**src/rtl/alu_seq_pkg.sv**
```systemverilog
// Shared types and constants for the ALU command sequencer and its combinational core.
package alu_seq_pkg;

  typedef enum logic [2:0] {
    ADD_RC   = 3'd0,
    ADD_OP   = 3'd1,
    LOGIC    = 3'd2,
    ANYONE   = 3'd3,
    POPMATCH = 3'd4,
    SWAPCMP  = 3'd5,
    HOLD     = 3'd6
  } alu_op_t;

  typedef enum logic [1:0] {
    IDLE  = 2'd0,
    ISSUE = 2'd1,
    EXEC  = 2'd2,
    DONE  = 2'd3
  } seq_state_t;

  localparam logic [7:0] ONES_LO = 8'h0F;
  localparam logic [7:0] ONES_HI = 8'hF0;

  function automatic logic [2:0] popcount4(input logic [3:0] v);
    popcount4 = 3'(v[0]) + 3'(v[1]) + 3'(v[2]) + 3'(v[3]);
  endfunction

endpackage

```
**src/rtl/alu_op_sequencer_alu_core.sv**
```systemverilog
// Purely combinational 8-bit function ALU: (op, A, B) -> result.
module alu_core
  import alu_seq_pkg::*;
(
  input  logic [2:0] op_i,
  input  logic [3:0] a_i,
  input  logic [3:0] b_i,
  output logic [7:0] result_o
);

  logic [3:0] rcSum;
  logic [4:0] carry;
  logic [4:0] opSum;

  // Explicit ripple-carry chain; carry[4] lands in result bit 4.
  always_comb begin
    carry[0] = 1'b0;
    rcSum    = '0;
    for (int i = 0; i < 4; i++) begin
      rcSum[i]     = a_i[i] ^ b_i[i] ^ carry[i];
      carry[i + 1] = (a_i[i] & b_i[i]) | (carry[i] & (a_i[i] ^ b_i[i]));
    end
  end

  assign opSum = {1'b0, a_i} + {1'b0, b_i};

  // HOLD yields zero here; the sequencer simply skips the accumulator write.
  always_comb begin
    result_o = {3'b000, carry[4], rcSum};
    case (op_i)
      ADD_RC:   result_o = {3'b000, carry[4], rcSum};
      ADD_OP:   result_o = {3'b000, opSum};
      LOGIC:    result_o = {~(a_i & b_i), ~(a_i ^ b_i)};
      ANYONE:   result_o = (|{a_i, b_i}) ? ONES_LO : 8'h00;
      POPMATCH: result_o = ((popcount4(a_i) == 3'd1) && (popcount4(b_i) == 3'd2)) ? ONES_HI : 8'h00;
      SWAPCMP:  result_o = {a_i, ~b_i};
      HOLD:     result_o = 8'h00;
      default:  result_o = {3'b000, carry[4], rcSum};
    endcase
  end

endmodule

```
**src/rtl/alu_op_sequencer.sv**
```systemverilog
// Command FIFO plus issue FSM driving the ALU core; results accumulate in acc,
// whose low nibble feeds back as the B operand of the next command.
module alu_op_sequencer
  import alu_seq_pkg::*;
#(
  parameter int DEPTH = 4,
  parameter int CW    = $clog2(DEPTH) + 1
) (
  input  logic          clock,
  input  logic          reset,
  input  logic          cmd_valid,
  output logic          cmd_ready,
  input  logic [2:0]    cmd_op,
  input  logic [3:0]    cmd_a,
  input  logic          cmd_last,
  output logic [7:0]    acc,
  output logic          busy,
  output logic          done,
  output logic [CW-1:0] fifo_count
);

  localparam int AW = $clog2(DEPTH);

  logic [7:0]    mem_q [DEPTH];
  logic [AW-1:0] wr_q, rd_q;
  logic [CW-1:0] count_q;
  seq_state_t    state_q, state_d;
  logic [2:0]    op_q;
  logic [3:0]    a_q;
  logic          last_q;
  logic [7:0]    acc_q;
  logic          busy_q, done_q;
  logic          push, pop, notEmpty;
  logic [7:0]    aluResult;

  alu_core u_core (
    .op_i     (op_q),
    .a_i      (a_q),
    .b_i      (acc_q[3:0]),
    .result_o (aluResult)
  );

  assign cmd_ready  = (count_q != CW'(DEPTH)) & ~reset;
  assign push       = cmd_valid & cmd_ready;
  assign notEmpty   = (count_q != '0);
  assign acc        = acc_q;
  assign busy       = busy_q;
  assign done       = done_q;
  assign fifo_count = count_q;

  // Only ISSUE pops, and ISSUE is reached only with a non-empty FIFO.
  always_comb begin
    state_d = state_q;
    pop     = 1'b0;
    case (state_q)
      IDLE:    if (notEmpty) state_d = ISSUE;
      ISSUE: begin
        pop     = 1'b1;
        state_d = EXEC;
      end
      EXEC: begin
        if (last_q)        state_d = DONE;
        else if (notEmpty) state_d = ISSUE;
        else               state_d = IDLE;
      end
      DONE:    state_d = notEmpty ? ISSUE : IDLE;
      default: state_d = IDLE;
    endcase
  end

  always_ff @(posedge clock) begin
    if (push) mem_q[wr_q] <= {cmd_op, cmd_a, cmd_last};
  end

  always_ff @(posedge clock) begin
    if (reset) begin
      state_q <= IDLE;
      wr_q    <= '0;
      rd_q    <= '0;
      count_q <= '0;
      op_q    <= '0;
      a_q     <= '0;
      last_q  <= 1'b0;
      acc_q   <= '0;
      busy_q  <= 1'b0;
      done_q  <= 1'b0;
    end else begin
      state_q <= state_d;
      if (push) wr_q <= wr_q + AW'(1);
      if (pop) begin
        rd_q                  <= rd_q + AW'(1);
        {op_q, a_q, last_q}   <= mem_q[rd_q];
      end
      case ({push, pop})
        2'b10:   count_q <= count_q + CW'(1);
        2'b01:   count_q <= count_q - CW'(1);
        default: count_q <= count_q;
      endcase
      if ((state_q == EXEC) && (op_q != 3'(HOLD))) acc_q <= aluResult;
      busy_q <= (state_d != IDLE);
      done_q <= (state_d == DONE);
    end
  end

endmodule

```
**config.mk**
```make
export PLATFORM = ihp-sg13g2
export DESIGN_NAME = alu_op_sequencer
export DESIGN_NICKNAME = d
export VERILOG_FILES = /design/src/rtl/alu_seq_pkg.sv /design/src/rtl/alu_op_sequencer_alu_core.sv /design/src/rtl/alu_op_sequencer.sv
export SDC_FILE = /design/constraint.sdc
export NUM_CORES = 1
export LEC_CHECK = 0
export BUFFER_PORTS_ARGS = -buffer_cell sg13g2_buf_2
export CORE_MARGIN = 20
export CORE_UTILIZATION = 59
export DETAILED_ROUTE_END_ITERATION = 8
export PLACE_DENSITY = 0.81
export SLEW_MARGIN = 15
export SYNTH_ARGS = -nofsm -noshare
export SYNTH_HDL_FRONTEND = slang
export SYNTH_SLANG_ARGS = --single-unit
```
**constraint.sdc**
```tcl
create_clock -name clock -period 1.2 [get_ports clock]
set_input_delay 0.06 -clock clock [delete_from_list [all_inputs] [get_ports clock]]
set_output_delay 0.06 -clock clock [all_outputs]
set_load 0.005 [all_outputs]
```
==> results of run 1 <==
[cell type report]
cell class	instances	area (µm²)
fillers	379	2297
clock buffers	17	391.9
flip-flops and latches	59	2892
inverters	14	76.20
repair buffers	60	615.1
clock inverters	5	27.22
tie cells	59	428.2
multi-input cells	196	2435
[cell usage after synthesis (all sizes together)]
| master | instances |
|---|---|
| and4 | 1 |
| tiehi | 1 |
| o21ai | 11 |
| a221oi | 12 |
| mux4 | 8 |
| nand3b | 2 |
| buf | 17 |
| nand2b | 6 |
| nor2b | 3 |
| a22oi | 5 |
| nand3 | 3 |
| and2 | 7 |
| nor3 | 5 |
| xor2 | 3 |
| mux2 | 33 |
| xnor2 | 10 |
| inv | 14 |
| nand2 | 31 |
| a21oi | 18 |
| nor2 | 23 |
| nor4 | 2 |
| or2 | 6 |
| nand4 | 2 |
| dfrbpq | 59 |
| or4 | 1 |
| a21o | 4 |
[cells by family (layout without fill, tap and decap cells)]
kind of cell | Yosys count | count (layout) | share of synthesized area, %
buf+inv | 31 | 96 | 4.395
mux | 41 | 41 | 16.21
flops | 59 | 59 | 51.86
xor+xnor | 13 | 13 | 3.386
compound gates | 50 | 50 | 9.925
other cells | 1 | 59 | 0.1302
simple gates | 92 | 92 | 14.10
[flip-flops by register name (all words and copies together), names as in the netlist]
signal      flops
a_q             4
acc             8
busy            1
done            1
fifo_count      3
last_q          1
mem_q          32
op_q            3
rd_q            2
state_q         2
wr_q            2
[path summary, 6_finish.rpt]
check / start / end / slack (ps) / cells past startpoint
hold / removal: cmd_valid / fifo_count[0] / 20 / 4
setup reg to reg: acc[2] / acc[4] / 40 / 6
hold reg to reg: last_q / done / 300 / 2
setup / recovery: acc[2] / acc[4] / 40 / 6
[layer usage]
metal	up-vias	wire length [µm]	share of wire, %
Metal4	3	268	3.1
Metal2	1039	4943	57
Metal5	-	38	0.44
Metal1	1252	-	-
Metal3	45	3377	39
[power groups by stage]
stage          Combinational, µW  Clock [µW]  Sequential (µW)
2_1_floorplan               1110           0             3620
5_1_grt                     1620        1680             3700
3_5_place_dp                1450           0             3680
3_3_place_gp                1420           0             3660
4_1_cts                     1480        1600             3650
6_report                    1480        1560             3650
[repair_timing]
| item | 4_1_cts | 5_1_grt |
|---|---|---|
| gates resized for setup | 0 | 3 |
| hold buffers | 9 | 0 |
| hold endpoints to repair | 36 | 0 |
| setup endpoints to repair | 0 | 4 |
[tightest hold or removal path, cell delays in order]
cell and delay, ps:
buf_2 80, nand2_2 60, xnor2_1 90, nor2_1 30
[stage by stage]
| step | instances | area, µm² | hold slack [ps] | total power [µW] |
|---|---|---|---|---|
| final | 410 | 6866 | 19.26 | 6690 |
| after global routing | 410 | 6866 | 22.17 | 7001 |
| after CTS | 410 | 6858 | 2.973 | 6728 |
| after detailed placement | 379 | 6292 | 255.4 | 5127 |
| after global placement | 379 | 6292 | 258.1 | 5083 |
| after floorplan | 345 | 5995 | 189.2 | 4734 |
==> impl_metrics.csv, run 1 <==
group,metric,value,unit
synthesis,synthTopCellsByArea,"dfrbpq_1 (52%), mux2_1 (11%), mux4_1 (5.5%)",
synthesis,synth_top_area_cell,"dfrbpq_1",
power,intPower,5254,µW
power,p_leak,0.1909,µW
floorplanning,row_count,25,
critical_path,start_kind,"flop",
final_layout,final_nets,418,
critical_path,worst-setup-path-type,"reg2reg",
place,portBuffers,24,
critical_path,crit_buf_inv,0,
outcome,violations,"max-fanout violations",
timing,worst_pin_slew,258.3,ps
final_layout,diodes,0,
place,hpwl,6439,µm
place,dpl_worst_slack,46.13,ps
critical_path,slowest_stage,"dfrbpq_2",
power,switching_power,1436,µW
final_layout,final_cell_mix,"tiehi (59), dfrbpq_1 (58), mux2_1 (33)",
timing,max_slew_margin,89.70,%
synthesis,synth_top_area_share,51.86,%
min_path,hp-class,"in2reg",
synthesis,netlist_area,5574,µm²
global_routing,metal2_usage,17.86,%
route,viasPerCell,5.705,
critical_path,worst_setup_path_end_kind,"flop",
place,gp_congestion,0.4826,
timing,clock_skew,6.618,ps
global_routing,grt_overflow,0,
floorplanning,die_x,137.2,µm
route,wirelength,8628,µm
final_layout,layout_commonest_cell,"tiehi",
timing,drv_slew,0,
clock_network,clock_sinks,59,
route,drtIter0Drc,84,
synthesis,yosysWarningCount,1,
global_routing,grt_pass1_wl,14020,µm
synthesis,syn_avg_cell_area,19.42,µm²
critical_path,cp_slowest_stage_delay,210,ps
floorplanning,core_area,9163,µm²
clock_network,h-tree-depth,4,
global_routing,grt_pass1_vias,2370,
global_routing,busiest_layer,"Metal2",
route,drt-pass1-iter-count,4,
floorplanning,die_h,137.2,µm
route,drc,0,
critical_path,crit_path_max_fanout,7,
global_routing,grt_use_metal3,9.384,%
timing,period_needed,1163,ps
route,wire_per_inst,21.04,µm
route,antenna_left,0,
timing,setup_viol,0,
synthesis,ys_seq_elements,59,
clock_network,tritoncts,"built",
synthesis,synth_cell_types,34,
power,powerDensity,974.4,nW/µm²
global_routing,grt_max_degree,17,
power,seqPwrFrac,54.5,%
power,ir_drop,0.009655,V
timing,grt_setup_unrepaired,"no",
critical_path,crit_chain,"and2_1, or4_1, a221oi_1, a21oi_2, and2_1, a221oi_1",
final_layout,fin_util,74.93,%
timing,min_period_over_period,96.94,%
final_layout,drive_above_1_share,14.39,%
synthesis,syn_inst,287,
floorplanning,n_tap_cell,0,
route,vias,2339,
critical_path,crit_family,"compound AO/OA/AOI/OAI gates",
power,swShare,21.46,%
synthesis,ys_seq_area_share,51.86,%
floorplanning,dieArea,18820,µm²
floorplanning,initial_utilization,60.83,%
outcome,status,"finished with violations",
power,p_clk_share,23.3,%
critical_path,worstPathArrival,1350,ps
global_routing,grtUsageTotal,6.536,%
global_routing,antenna_found_initial,0,
job,drv_cap,0,
clock_network,numCtsBuffers,17,
clock_network,cts.path.max_buffers,2,
timing,fin_tns_setup,0,ps
timing,hold_violations,0,
timing,setup_ws,36.67,ps
clock_network,clk_pin_slew,30,ps
final_layout,syn_to_final_growth,23.18,%
power,p_comb_share,22.1,%
clock_network,cts_setup_buffers,0,
timing,drv_fanout,1,
global_routing,metal4_usage,0,%
clock_network,insertion_delay,330,ps
floorplanning,num_io_pins,25,
critical_path,cp.required,1390,ps
clock_network,root_buffer,"buf_4",
timing,max_freq,859.6,MHz
Power figures use the tool's default switching activity.
==> run 2: changes to the inputs <==
Settings changed: CORE_UTILIZATION 59 to 30, PLACE_DENSITY 0.81 to unset.
==> run 2 against run 1 <==
The flow still finishes with violations (max-fanout violations). Utilization fell by 37 points. Critical path depth did not move. Cell count rose by 0.24%. Final area barely moved. Flip-flop and latch count did not move. Maximum frequency fell by 0.42%. Die area rose by 65%. Non-clock buffer count rose by 1. Hold slack barely moved. Sequential power barely moved. Largest cell class unchanged.
==> impl_metrics.csv, run 2 (same netlist as run 1, synthesis figures left out) <==
group,metric,value,unit
final_layout,fin_util,38.18,%
critical_path,slowest_stage,"dfrbpq_2",
global_routing,grt_overflow,0,
global_routing,grt_max_degree,17,
timing,min_period_over_period,97.35,%
route,viasPerCell,5.594,
floorplanning,row_count,35,
clock_network,numCtsBuffers,17,
timing,max_freq,856.0,MHz
critical_path,cp.required,1390,ps
global_routing,grt_pass1_wl,15020,µm
clock_network,h-tree-depth,4,
place,portBuffers,24,
route,wire_per_inst,22.38,µm
power,ir_drop,0.007712,V
place,hpwl,6894,µm
clock_network,cts_setup_buffers,0,
final_layout,regMostFlops,"mem_q",
final_layout,largest_reg_flops,32,
clock_network,cts.path.max_buffers,2,
route,drc,0,
final_layout,layout_commonest_cell,"tiehi",
job,drv_cap,0,
timing,fin_tns_setup,0,ps
critical_path,start_kind,"flop",
floorplanning,n_tap_cell,0,
final_layout,final_cell_mix,"tiehi (59), dfrbpq_1 (54), mux2_1 (33)",
critical_path,crit_cells,6,
critical_path,worstPathArrival,1360,ps
route,drtIter0Drc,186,
clock_network,root_buffer,"buf_4",
timing,worst_pin_slew,248.6,ps
outcome,violations,"max-fanout violations",
floorplanning,core_area,17970,µm²
floorplanning,die_x,176.3,µm
critical_path,crit_path_max_fanout,6,
timing,hold_violations,0,
place,gp_congestion,0.4742,
floorplanning,dieArea,31080,µm²
clock_network,clock_sinks,59,
timing,period_needed,1168,ps
route,vias,2299,
outcome,status,"finished with violations",
final_layout,drive_above_1_share,15.33,%
final_layout,diodes,0,
critical_path,worst_setup_path_end_kind,"flop",
route,drt-pass1-iter-count,4,
critical_path,worst-setup-path-type,"reg2reg",
timing,max_slew_margin,90.08,%
global_routing,antenna_found_initial,0,
critical_path,crit_buf_inv,0,
floorplanning,initial_utilization,31.01,%
critical_path,worstRegToRegCells,6,
final_layout,syn_to_final_growth,23.11,%
clock_network,insertion_delay,330,ps
power,p_leak,0.7243,µW
floorplanning,die_h,176.3,µm
critical_path,crit_chain,"and2_1, or4_1, a221oi_1, a21oi_2, and2_1, a221oi_1",
timing,clock_skew,3.474,ps
final_layout,final_nets,419,
timing,drv_slew,0,
route,wirelength,9199,µm
floorplanning,num_io_pins,25,
power,powerDensity,980.8,nW/µm²
global_routing,grt_pass1_vias,2457,
min_path,min_path_cells,4,
critical_path,cp_slowest_stage_delay,210,ps
clock_network,tritoncts,"built",
critical_path,crit_family,"compound AO/OA/AOI/OAI gates",
min_path,hp-class,"in2reg",
route,antenna_left,0,
timing,setup_viol,0,
timing,drv_fanout,1,
timing,grt_setup_unrepaired,"yes",
global_routing,grtUsageTotal,4.259,%
clock_network,clk_pin_slew,30,ps
==> run 2: worst reg2reg max path, delay by kind of cell (launching register included) <==
| kind | cells | stage delay (ps) |
|---|---|---|
| compound gates | 3 | 450 |
| flops | 1 | 210 |
| simple gates | 3 | 370 |
==> run 2: path summary, 6_finish.rpt <==
path / startpoint / to / slack [ps]
setup reg to reg: acc[1] / acc[4] / 30
hold / removal: cmd_valid / fifo_count[0] / 20
hold reg to reg: last_q / done / 300
setup / recovery: acc[1] / acc[4] / 30
==> run 2: cell type report <==
type	count	area, µm²
Timing Repair Buffer	61	604.2
Clock buffer	17	391.9
Tie cell	59	428.2
Inverter	14	76.20
Multi-Input combinational cell	196	2435
Clock inverter	5	27.22
Sequential cell	59	2899
Fill cell	1151	11110
==> run 2: through the flow <==
step | instance area (µm²) | hold slack, ps | std cells | worst slack, ps | total power [µW]
floorplan | 5995 | 189.2 | 345 | 112.2 | 4734
detailed placement | 6298 | 281.0 | 381 | 34.66 | 5157
global placement | 6298 | 277.7 | 381 | 64.22 | 5115
global route | 6862 | 42.33 | 411 | -28.43 | 7052
CTS | 6848 | 10.82 | 411 | 24.69 | 6772
finish | 6862 | 19.38 | 411 | 31.77 | 6731
==> run 2: what timing repair did <==
| item | 4_1_cts | 5_1_grt |
|---|---|---|
| gates resized for setup | 0 | 7 |
| hold buffers | 8 | 0 |
| endpoints found under the setup margin | 0 | 4 |
| hold endpoints to repair | 32 | 0 |
==> run 2: power by group <==
| part | internal (µW) | switching (µW) | total [µW] |
|---|---|---|---|
| logic | 810 | 691 | 1500 |
| clock network | 1010 | 568 | 1580 |
| registers | 3430 | 219 | 3650 |
==> run 2: routing by layer <==
metal | routed length, µm | GRT usage [%] | vias to the layer above
Metal5 | 0 | 0 | -
Metal4 | 174 | 0 | 0
Metal2 | 5049 | 10.67 | 1009
Metal3 | 3975 | 6.807 | 41
Metal1 | - | - | 1249
